--- config.mk ---
export PLATFORM = ihp-sg13g2
export DESIGN_NAME = rev_mult_acc_flat
export DESIGN_NICKNAME = d
export VERILOG_FILES = /design/src/rtl/rev_pkg.sv /design/src/rtl/rev_mult_acc_if.sv /design/src/rtl/rev_sat_counter.sv /design/src/rtl/rev_mult_acc.sv /design/src/flat_wrapper.sv
export SDC_FILE = /design/constraint.sdc
export NUM_CORES = 1
export LEC_CHECK = 0
export ABC_AREA = 1
export BUFFER_PORTS_ARGS = -buffer_cell sg13g2_buf_2
export CORE_MARGIN = 35
export CORE_UTILIZATION = 47
export CTS_CLUSTER_SIZE = 4
export DETAILED_ROUTE_END_ITERATION = 8
export PLACE_DENSITY_LB_ADDON = 0.1
export SYNTH_ARGS = -nofsm -noshare
export SYNTH_HDL_FRONTEND = slang
export SYNTH_HIERARCHICAL = 1
export SYNTH_SLANG_ARGS = --single-unit
--- constraint.sdc ---
create_clock -name clk -period 1.61 [get_ports clk]
set_clock_uncertainty 0.2 [all_clocks]
set_input_delay 0.0805 -clock clk [delete_from_list [all_inputs] [get_ports clk]]
set_output_delay 0.0805 -clock clk [all_outputs]
set_load 0.01 [all_outputs]
--- src/rtl/rev_pkg.sv ---
// Shared types and widths for the reversible-multiplier datapath.
package rev_pkg;
    localparam int REV_MULT_W = 8;
    localparam int REV_GARB_W = 8;

    typedef enum logic [1:0] {IDLE, ACCUM, HOLD} rev_acc_state_t;
endpackage

--- src/rtl/rev_mult_acc_if.sv ---
// Beat-in / result-out bus of rev_mult_acc; slave is the accumulator side.
interface rev_mult_acc_if
    import rev_pkg::*;
#(
    parameter int ACC_W = 16,
    parameter int CNT_W = 4
) ();
    logic                  in_valid;
    logic                  in_ready;
    logic [REV_MULT_W-1:0] in_p;
    logic [REV_GARB_W-1:0] in_g;
    logic                  in_last;
    logic                  out_valid;
    logic                  out_ready;
    logic [ACC_W-1:0]      out_acc;
    logic [CNT_W-1:0]      out_cnt;
    logic                  out_ovf;
    logic [CNT_W-1:0]      out_dirty;

    modport master (
        output in_valid, in_p, in_g, in_last, out_ready,
        input  in_ready, out_valid, out_acc, out_cnt, out_ovf, out_dirty
    );

    modport slave (
        input  in_valid, in_p, in_g, in_last, out_ready,
        output in_ready, out_valid, out_acc, out_cnt, out_ovf, out_dirty
    );
endinterface

--- src/rtl/rev_sat_counter.sv ---
// Saturating up-counter with clear, load-1 and load-0; priority clr > ld1 > ld0 > inc.
module rev_sat_counter #(
    parameter int W = 4
) (
    input  logic         clk,
    input  logic         rst_n,
    input  logic         clr,
    input  logic         ld1,
    input  logic         ld0,
    input  logic         inc,
    output logic [W-1:0] q
);
    always_ff @(posedge clk or negedge rst_n) begin
        if (!rst_n)
            q <= '0;
        else if (clr)
            q <= '0;
        else if (ld1)
            q <= W'(1);
        else if (ld0)
            q <= '0;
        else if (inc && (q != {W{1'b1}}))
            q <= q + W'(1);
    end
endmodule

--- src/rtl/rev_mult_acc.sv ---
// Burst accumulator for the reversible 4x4 multiplier's product/garbage beats.
// Define REV_ACC_GARBAGE_CHK_EN to count beats carrying non-zero garbage.
module rev_mult_acc
    import rev_pkg::*;
#(
    parameter int ACC_W = 16,
    parameter int CNT_W = 4
) (
    input  logic           clk,
    input  logic           rst_n,
    rev_mult_acc_if.slave  bus
);
    rev_acc_state_t   state;
    logic [ACC_W-1:0] acc;
    logic             ovf;
    logic             vld_q;
    logic [ACC_W:0]   sum;
    logic             accept, first, more;
    logic [CNT_W-1:0] cnt;
    logic [CNT_W-1:0] dirty;

    // Ready is a pure state decode; rst_n term keeps it low while reset is held.
    assign bus.in_ready = rst_n && (state != HOLD);
    assign accept       = bus.in_valid && bus.in_ready;
    assign first        = accept && (state == IDLE);
    assign more         = accept && (state == ACCUM);
    assign sum          = {1'b0, acc} + (ACC_W+1)'(bus.in_p);

    always_ff @(posedge clk or negedge rst_n) begin
        if (!rst_n) begin
            state <= IDLE;
            acc   <= '0;
            ovf   <= 1'b0;
            vld_q <= 1'b0;
        end else begin
            case (state)
                IDLE: if (accept) begin
                    acc   <= ACC_W'(bus.in_p);
                    ovf   <= 1'b0;
                    state <= bus.in_last ? HOLD : ACCUM;
                    vld_q <= bus.in_last;
                end
                ACCUM: if (accept) begin
                    acc <= sum[ACC_W-1:0];
                    ovf <= ovf | sum[ACC_W];
                    if (bus.in_last) begin
                        state <= HOLD;
                        vld_q <= 1'b1;
                    end
                end
                HOLD: if (bus.out_ready) begin
                    state <= IDLE;
                    vld_q <= 1'b0;
                end
                default: begin
                    state <= IDLE;
                    vld_q <= 1'b0;
                end
            endcase
        end
    end

    rev_sat_counter #(.W(CNT_W)) u_cnt (
        .clk   (clk),
        .rst_n (rst_n),
        .clr   (1'b0),
        .ld1   (first),
        .ld0   (1'b0),
        .inc   (more),
        .q     (cnt)
    );

`ifdef REV_ACC_GARBAGE_CHK_EN
    logic g_nz;
    assign g_nz = |bus.in_g;

    rev_sat_counter #(.W(CNT_W)) u_dirty (
        .clk   (clk),
        .rst_n (rst_n),
        .clr   (1'b0),
        .ld1   (first && g_nz),
        .ld0   (first && !g_nz),
        .inc   (more && g_nz),
        .q     (dirty)
    );
`else
    assign dirty = '0;
`endif

    assign bus.out_valid = vld_q;
    assign bus.out_acc   = acc;
    assign bus.out_cnt   = cnt;
    assign bus.out_ovf   = ovf;
    assign bus.out_dirty = dirty;
endmodule

--- src/flat_wrapper.sv ---
// flat-port wrapper written by rule: the top's interface ports become plain ports
module rev_mult_acc_flat import rev_pkg::*;
#(
    parameter int ACC_W = 16,
    parameter int CNT_W = 4
)
  (clk, rst_n, bus_in_valid, bus_in_p, bus_in_g, bus_in_last, bus_out_ready, bus_in_ready, bus_out_valid, bus_out_acc, bus_out_cnt, bus_out_ovf, bus_out_dirty);
  rev_mult_acc_if #(.ACC_W(ACC_W), .CNT_W(CNT_W)) bus_i ();
  input  logic clk;
  input  logic rst_n;
  input wire logic [$bits(bus_i.in_valid)-1:0] bus_in_valid;
  input wire logic [$bits(bus_i.in_p)-1:0] bus_in_p;
  input wire logic [$bits(bus_i.in_g)-1:0] bus_in_g;
  input wire logic [$bits(bus_i.in_last)-1:0] bus_in_last;
  input wire logic [$bits(bus_i.out_ready)-1:0] bus_out_ready;
  output wire logic [$bits(bus_i.in_ready)-1:0] bus_in_ready;
  output wire logic [$bits(bus_i.out_valid)-1:0] bus_out_valid;
  output wire logic [$bits(bus_i.out_acc)-1:0] bus_out_acc;
  output wire logic [$bits(bus_i.out_cnt)-1:0] bus_out_cnt;
  output wire logic [$bits(bus_i.out_ovf)-1:0] bus_out_ovf;
  output wire logic [$bits(bus_i.out_dirty)-1:0] bus_out_dirty;
  assign bus_i.in_valid = bus_in_valid;
  assign bus_i.in_p = bus_in_p;
  assign bus_i.in_g = bus_in_g;
  assign bus_i.in_last = bus_in_last;
  assign bus_i.out_ready = bus_out_ready;
  assign bus_in_ready = bus_i.in_ready;
  assign bus_out_valid = bus_i.out_valid;
  assign bus_out_acc = bus_i.out_acc;
  assign bus_out_cnt = bus_i.out_cnt;
  assign bus_out_ovf = bus_i.out_ovf;
  assign bus_out_dirty = bus_i.out_dirty;
  rev_mult_acc #(.ACC_W(ACC_W), .CNT_W(CNT_W)) u_core (.clk(clk), .rst_n(rst_n), .bus(bus_i));
endmodule
==> Word level (Yosys, flattened, before mapping) <==
Cells that the tools add are included.
W data, S select, Z words.
{ "classes": {"add_sub_neg": 2, "n_eq_ne": 8, "n_mux": 19, "n_bitwise": 1, "reduce_logical": 10} }
{ "op_table": {"columns": ["operator", "n"], "rows": [
  ["$mux W16", 2],
  ["$pmux W16 S2", 1],
  ["$add A16 B8 Y17", 1],
  ["$mux W2", 5],
  ["$mux W4", 2],
  ["$mux W1", 6],
  ["$ne A2 B2 Y1 const B", 3],
  ["$pmux W2 S3", 1],
  ["$logic_and A1 B1 Y1", 5],
  ["$add A4 B1 Y4 const B", 1],
  ["$ne A2 B1 Y1 const B", 2],
  ["$ne A4 B4 Y1 const B", 1],
  ["$reduce_and A4 Y1", 1],
  ["$reduce_bool A2 Y1", 2],
  ["$pmux W1 S3", 1],
  ["$reduce_and A3 Y1", 1],
  ["$eq A2 B1 Y1 const B", 1],
  ["$eq A2 B2 Y1 const B", 1],
  ["$logic_not A2 Y1", 1],
  ["$pmux W1 S2", 1],
  ["$or A1 B1 Y1", 1]
]} }
{ "word_totals": {"reg_bits": 24} }

==> Depth between registers and ports, before layout <==
{ "depth": {"ltp_word": 7, "mapped_depth": 14} }

==> Modules after synthesis <==
The synthesis kept the hierarchy.
{ "modules_own_cells": {"columns": ["mod", "n_inst", "cells_per_inst", "area_per_inst_um2"], "rows": [
  ["rev_mult_acc", 1, 159, 2141.0],
  ["rev_sat_counter", 1, 28, 426.4]
]} }

==> Least setup slack after synthesis <==
No wires, ideal clock.
{ "synth_path": {"path_type": "register to register", "startpoint": "register u_core.acc[0] (netlist: u_core/bus.out_acc[0])", "endpoint": "register u_core.acc[15] (netlist: u_core/bus.out_acc[15])", "setup_ns": 0.119, "arrival_time_ns": 1.423, "required_time_ns": 1.291, "path_slack_ns": -0.132, "stages_incl_launch_ff": 14, "period_less_slack_ns": 1.742, "cell_sequence": "dfrbpq_1 -> nand2_2 -> o21ai_1 -> nand2_2 -> nand3_1 -> nand3_1 -> nand2_2 -> nand3_1 -> nand2_2 -> nand4_1 -> nor3_2 -> nand3_1 -> nand2b_2 -> nor2b_2"} }
{ "synth_via": {"elab_chain_len": 3} }
{ "synth_lines": {"columns": ["element", "line_no", "source"], "rows": [
  ["from (decl)", "rev_mult_acc.sv:14", "logic [ACC_W-1:0] acc;"],
  ["from (signal assigned)", "rev_mult_acc.sv:38", "acc <= ACC_W'(bus.in_p);"],
  ["from (signal assigned)", "rev_mult_acc.sv:44", "acc <= sum[ACC_W-1:0];"],
  ["$add A16 B8 Y17", "rev_mult_acc.sv:27", "assign sum = {1'b0, acc} + (ACC_W+1)'(bus.in_p);"],
  ["$mux W16", "rev_mult_acc.sv:43", "ACCUM: if (accept) begin"],
  ["$pmux W16 S2", "rev_mult_acc.sv:36", "case (state)"]
]} }
No other way between the ends. The select of a mux whose other input is x is not followed.
A chain may end at the register's enable or synchronous reset.

==> Worst setup path after layout <==
{ "layout_path": {"startpoint": "register u_core.acc[1] (netlist: u_core/bus.out_acc[1])", "endpoint": "register u_core.acc[14] (netlist: u_core/bus.out_acc[14])"} }
Same word-level chain as after synthesis.

==> flow_summary.yaml <==
timing:
  finalCriticalPeriod_ns: 1.79
  hold_violations: 0
  rsz0062_at_grt: "true"
  setup_viol: 9
  slew-limit-headroom_pct: 85.6
  tightest_slew_ns: 0.362
  fanout_violations: 0
  fin_crit_sh_pct: 111
  drv_slew: 0
  setup_slack_ns: -0.177
  fmax_mhz: 560
detailed_routing:
  wl_metal2_um: 3550
  drtPass1Iterations: 4
  dr_wl_metal4_um: 338
  ant_nets: 0
  wl_metal3_um: 2880
  route.detailed.drc: 0
  routed_wl_um: 6760
  vias_per_cell: 5.48
  drtIter0Drc: 101
  vias: 1612
  wl_per_cell_um: 23.0
layout:
  layout.nets: 314
  layout_commonest_cell: "buf_1"
  drive_above_1_share_pct: 27.2
  antenna_cells: 0
  final_cell_mix: "buf_1, buf_2, nand2_1"
  syn2layout_area_growth_pct: 42.5
  finish.utilization_pct: 73.2
worst_setup_path:
  worstReg2RegEnd: "u_core/bus.out_acc[14]$_DFFE_PN0P_"
  critPathMaxFanout: 4
  r2r_start: "u_core/bus.out_acc[1]$_DFFE_PN0P_"
  cp.required_ns: 1.49
  cp-end-kind: "flip-flop"
  cp-start-kind: "flip-flop"
  worstPathArrival_ns: 1.67
  critPathKind: "flip-flop to flip-flop"
  r2r_setup_slack_ns: -0.18
  rr_worst_depth: 14
floorplan:
  die_x_um: 144
  initial_utilization_pct: 51.4
  io_pins: 48
  nWellTaps: 0
  die_h_um: 144
  rows: 18
  coreArea_um2: 5000
  dieArea_um2: 20700
power:
  cellPowerDensity_nw_per_um2: 536
  leakage_nw: 108
  ir_worst_vdd_v: 0.0226
cts:
  clk_path_buf_depth: 2
  numCtsBuffers: 5
  htree_levels: 2
  clock-sinks: 23
  tritoncts: "built"
  clk_latency_ns: 0.20
  cts_root_buffer: "buf_4"
  clkSlewWorstSetupHoldPaths_ns: 0.05
placement:
  dp_slack_ns: -0.150
  gp_congestion: 0.510
  port_buffers: 35
  hpwl_um: 4920
global_route:
  grt_pass1_vias: 1603
  grt_max_degree: 9
  overflow: 0
  grt_usage_pct: 4.58
  grt_first_pass_wirelength_um: 10400
  antenna_found_initial: 0
logic_synthesis:
  synth-seq-cells: 23
  synth_top_area_share_pct: 43.9
  synth_warnings: 5
  yosys.cell_types.count: 24
  synth_area_per_cell_um2: 13.7
  synth_area_leader_cell: "dfrbpq_1"
  ys_seq_area_share_pct: 43.9
  syn_inst: 187
  yosys-top-cells-area: "dfrbpq_1, nand2_1, o21ai_1, inv_1, a21oi_1"
  syn_area_um2: 2570
status:
  status: "finished with violations"
  violations: "setup timing"
hold_path:
  min_path_type: "input port to async pin"
flow_run:
  drv_cap: 0
-- layer usage --
metal / GRT usage, % / part of all wire, % / vias to the layer above
Metal1: - / - / 825
Metal2: 11.4 / 52 / 726
Metal3: 7.09 / 43 / 61
Metal4: 0.331 / 5.0 / 0
Metal5: 0 / 0 / -
-- cells in the mapped netlist, drive strengths merged --
library cell / count
nor2: 16
nand2b: 6
nor2b: 5
tielo: 1
buf: 6
nand3b: 1
nand4: 3
inv: 24
xnor2: 2
xor2: 7
and2: 1
a221oi: 4
o21ai: 15
nor3: 5
a21oi: 12
nand2: 44
nand3: 10
dfrbpq: 23
and3: 2
-- report_power, final --
part / internal [W] / switching [W]
sequential: 0.000921 / 0.0000559
clock: 0.000130 / 0.000136
combinational: 0.000336 / 0.000381
-- worst max-delay path by stage --
stage,from,endpoint,slack (ns),depth (start not counted)
2_1_floorplan,u_core/bus.out_acc[0]$_DFFE_PN0P_,u_core/bus.out_acc[15]$_DFFE_PN0P_,-0.13,13
3_3_place_gp,u_core/bus.out_acc[0]$_DFFE_PN0P_,u_core/bus.out_acc[15]$_DFFE_PN0P_,-0.09,13
3_5_place_dp,u_core/bus.out_acc[1]$_DFFE_PN0P_,u_core/bus.out_acc[11]$_DFFE_PN0P_,-0.15,14
4_1_cts,u_core/bus.out_acc[0]$_DFFE_PN0P_,u_core/bus.out_ovf$_DFFE_PN0P_,-0.08,12
5_1_grt,u_core/bus.out_acc[1]$_DFFE_PN0P_,u_core/bus.out_acc[14]$_DFFE_PN0P_,-0.33,14
6_report,u_core/bus.out_acc[1]$_DFFE_PN0P_,u_core/bus.out_acc[14]$_DFFE_PN0P_,-0.18,14
-- registers in the layout (all words and copies together), names as in the netlist --
register and count:
u_core/bus.out_acc 16, u_core/bus.out_ovf 1, u_core/state 2, u_core/u_cnt/q 4
-- logic make-up after synthesis --
family / after synthesis / synth area share (%)
AO/OA/AOI/OAI: 31 / 11.8
XOR/XNOR: 9 / 5.09
other: 1 / 0.283
buffers and inverters: 30 / 6.78
flip-flops: 23 / 43.9
AND/OR/NAND/NOR: 93 / 32.2
-- worst max-delay path, cell delays in order (launching register included) --
cell      delay, ns
dfrbpq_2       0.20
nor2_2         0.04
o21ai_1        0.14
nand2_2        0.08
nand3_1        0.07
nand3_1        0.12
nand2_2        0.05
nand3_1        0.11
nand2_2        0.05
nand4_1        0.15
nor3_2         0.16
inv_1          0.08
nor3_2         0.12
nor2_2         0.05
nor2_2         0.05
-- through the flow --
stage                     total power, W  setup TNS, ns  hold slack [ns]  instance area, um2  cells
after floorplan                  0.00131         -0.451          -0.0225                2620    194
after global placement           0.00152         -0.519           0.0703                3110    249
after detailed placement         0.00154         -0.893           0.0893                3110    249
after CTS                        0.00192         -0.527           0.0531                3630    298
after global routing             0.00208          -2.61           0.0627                3660    294
final                            0.00196          -1.26           0.0635                3660    294
-- final cells by class --
cell class	instances	area (um2)
tie cells	8	58.1
fillers	229	1340
clock inverters	1	5.44
inverters	24	131
clock buffers	7	87.1
multi-input cells	133	1320
flip-flops and latches	23	1130
repair buffers	98	924
-- repair_timing --
item                                    in CTS  in global routing
hold buffers                                13                  0
endpoints found under the hold margin       14                  0
endpoints found under the setup margin       7                 17
resized for setup                            5                 14
setup buffers                               28                  5
pin swaps                                    6                  5
Power figures use the tool's default switching activity.
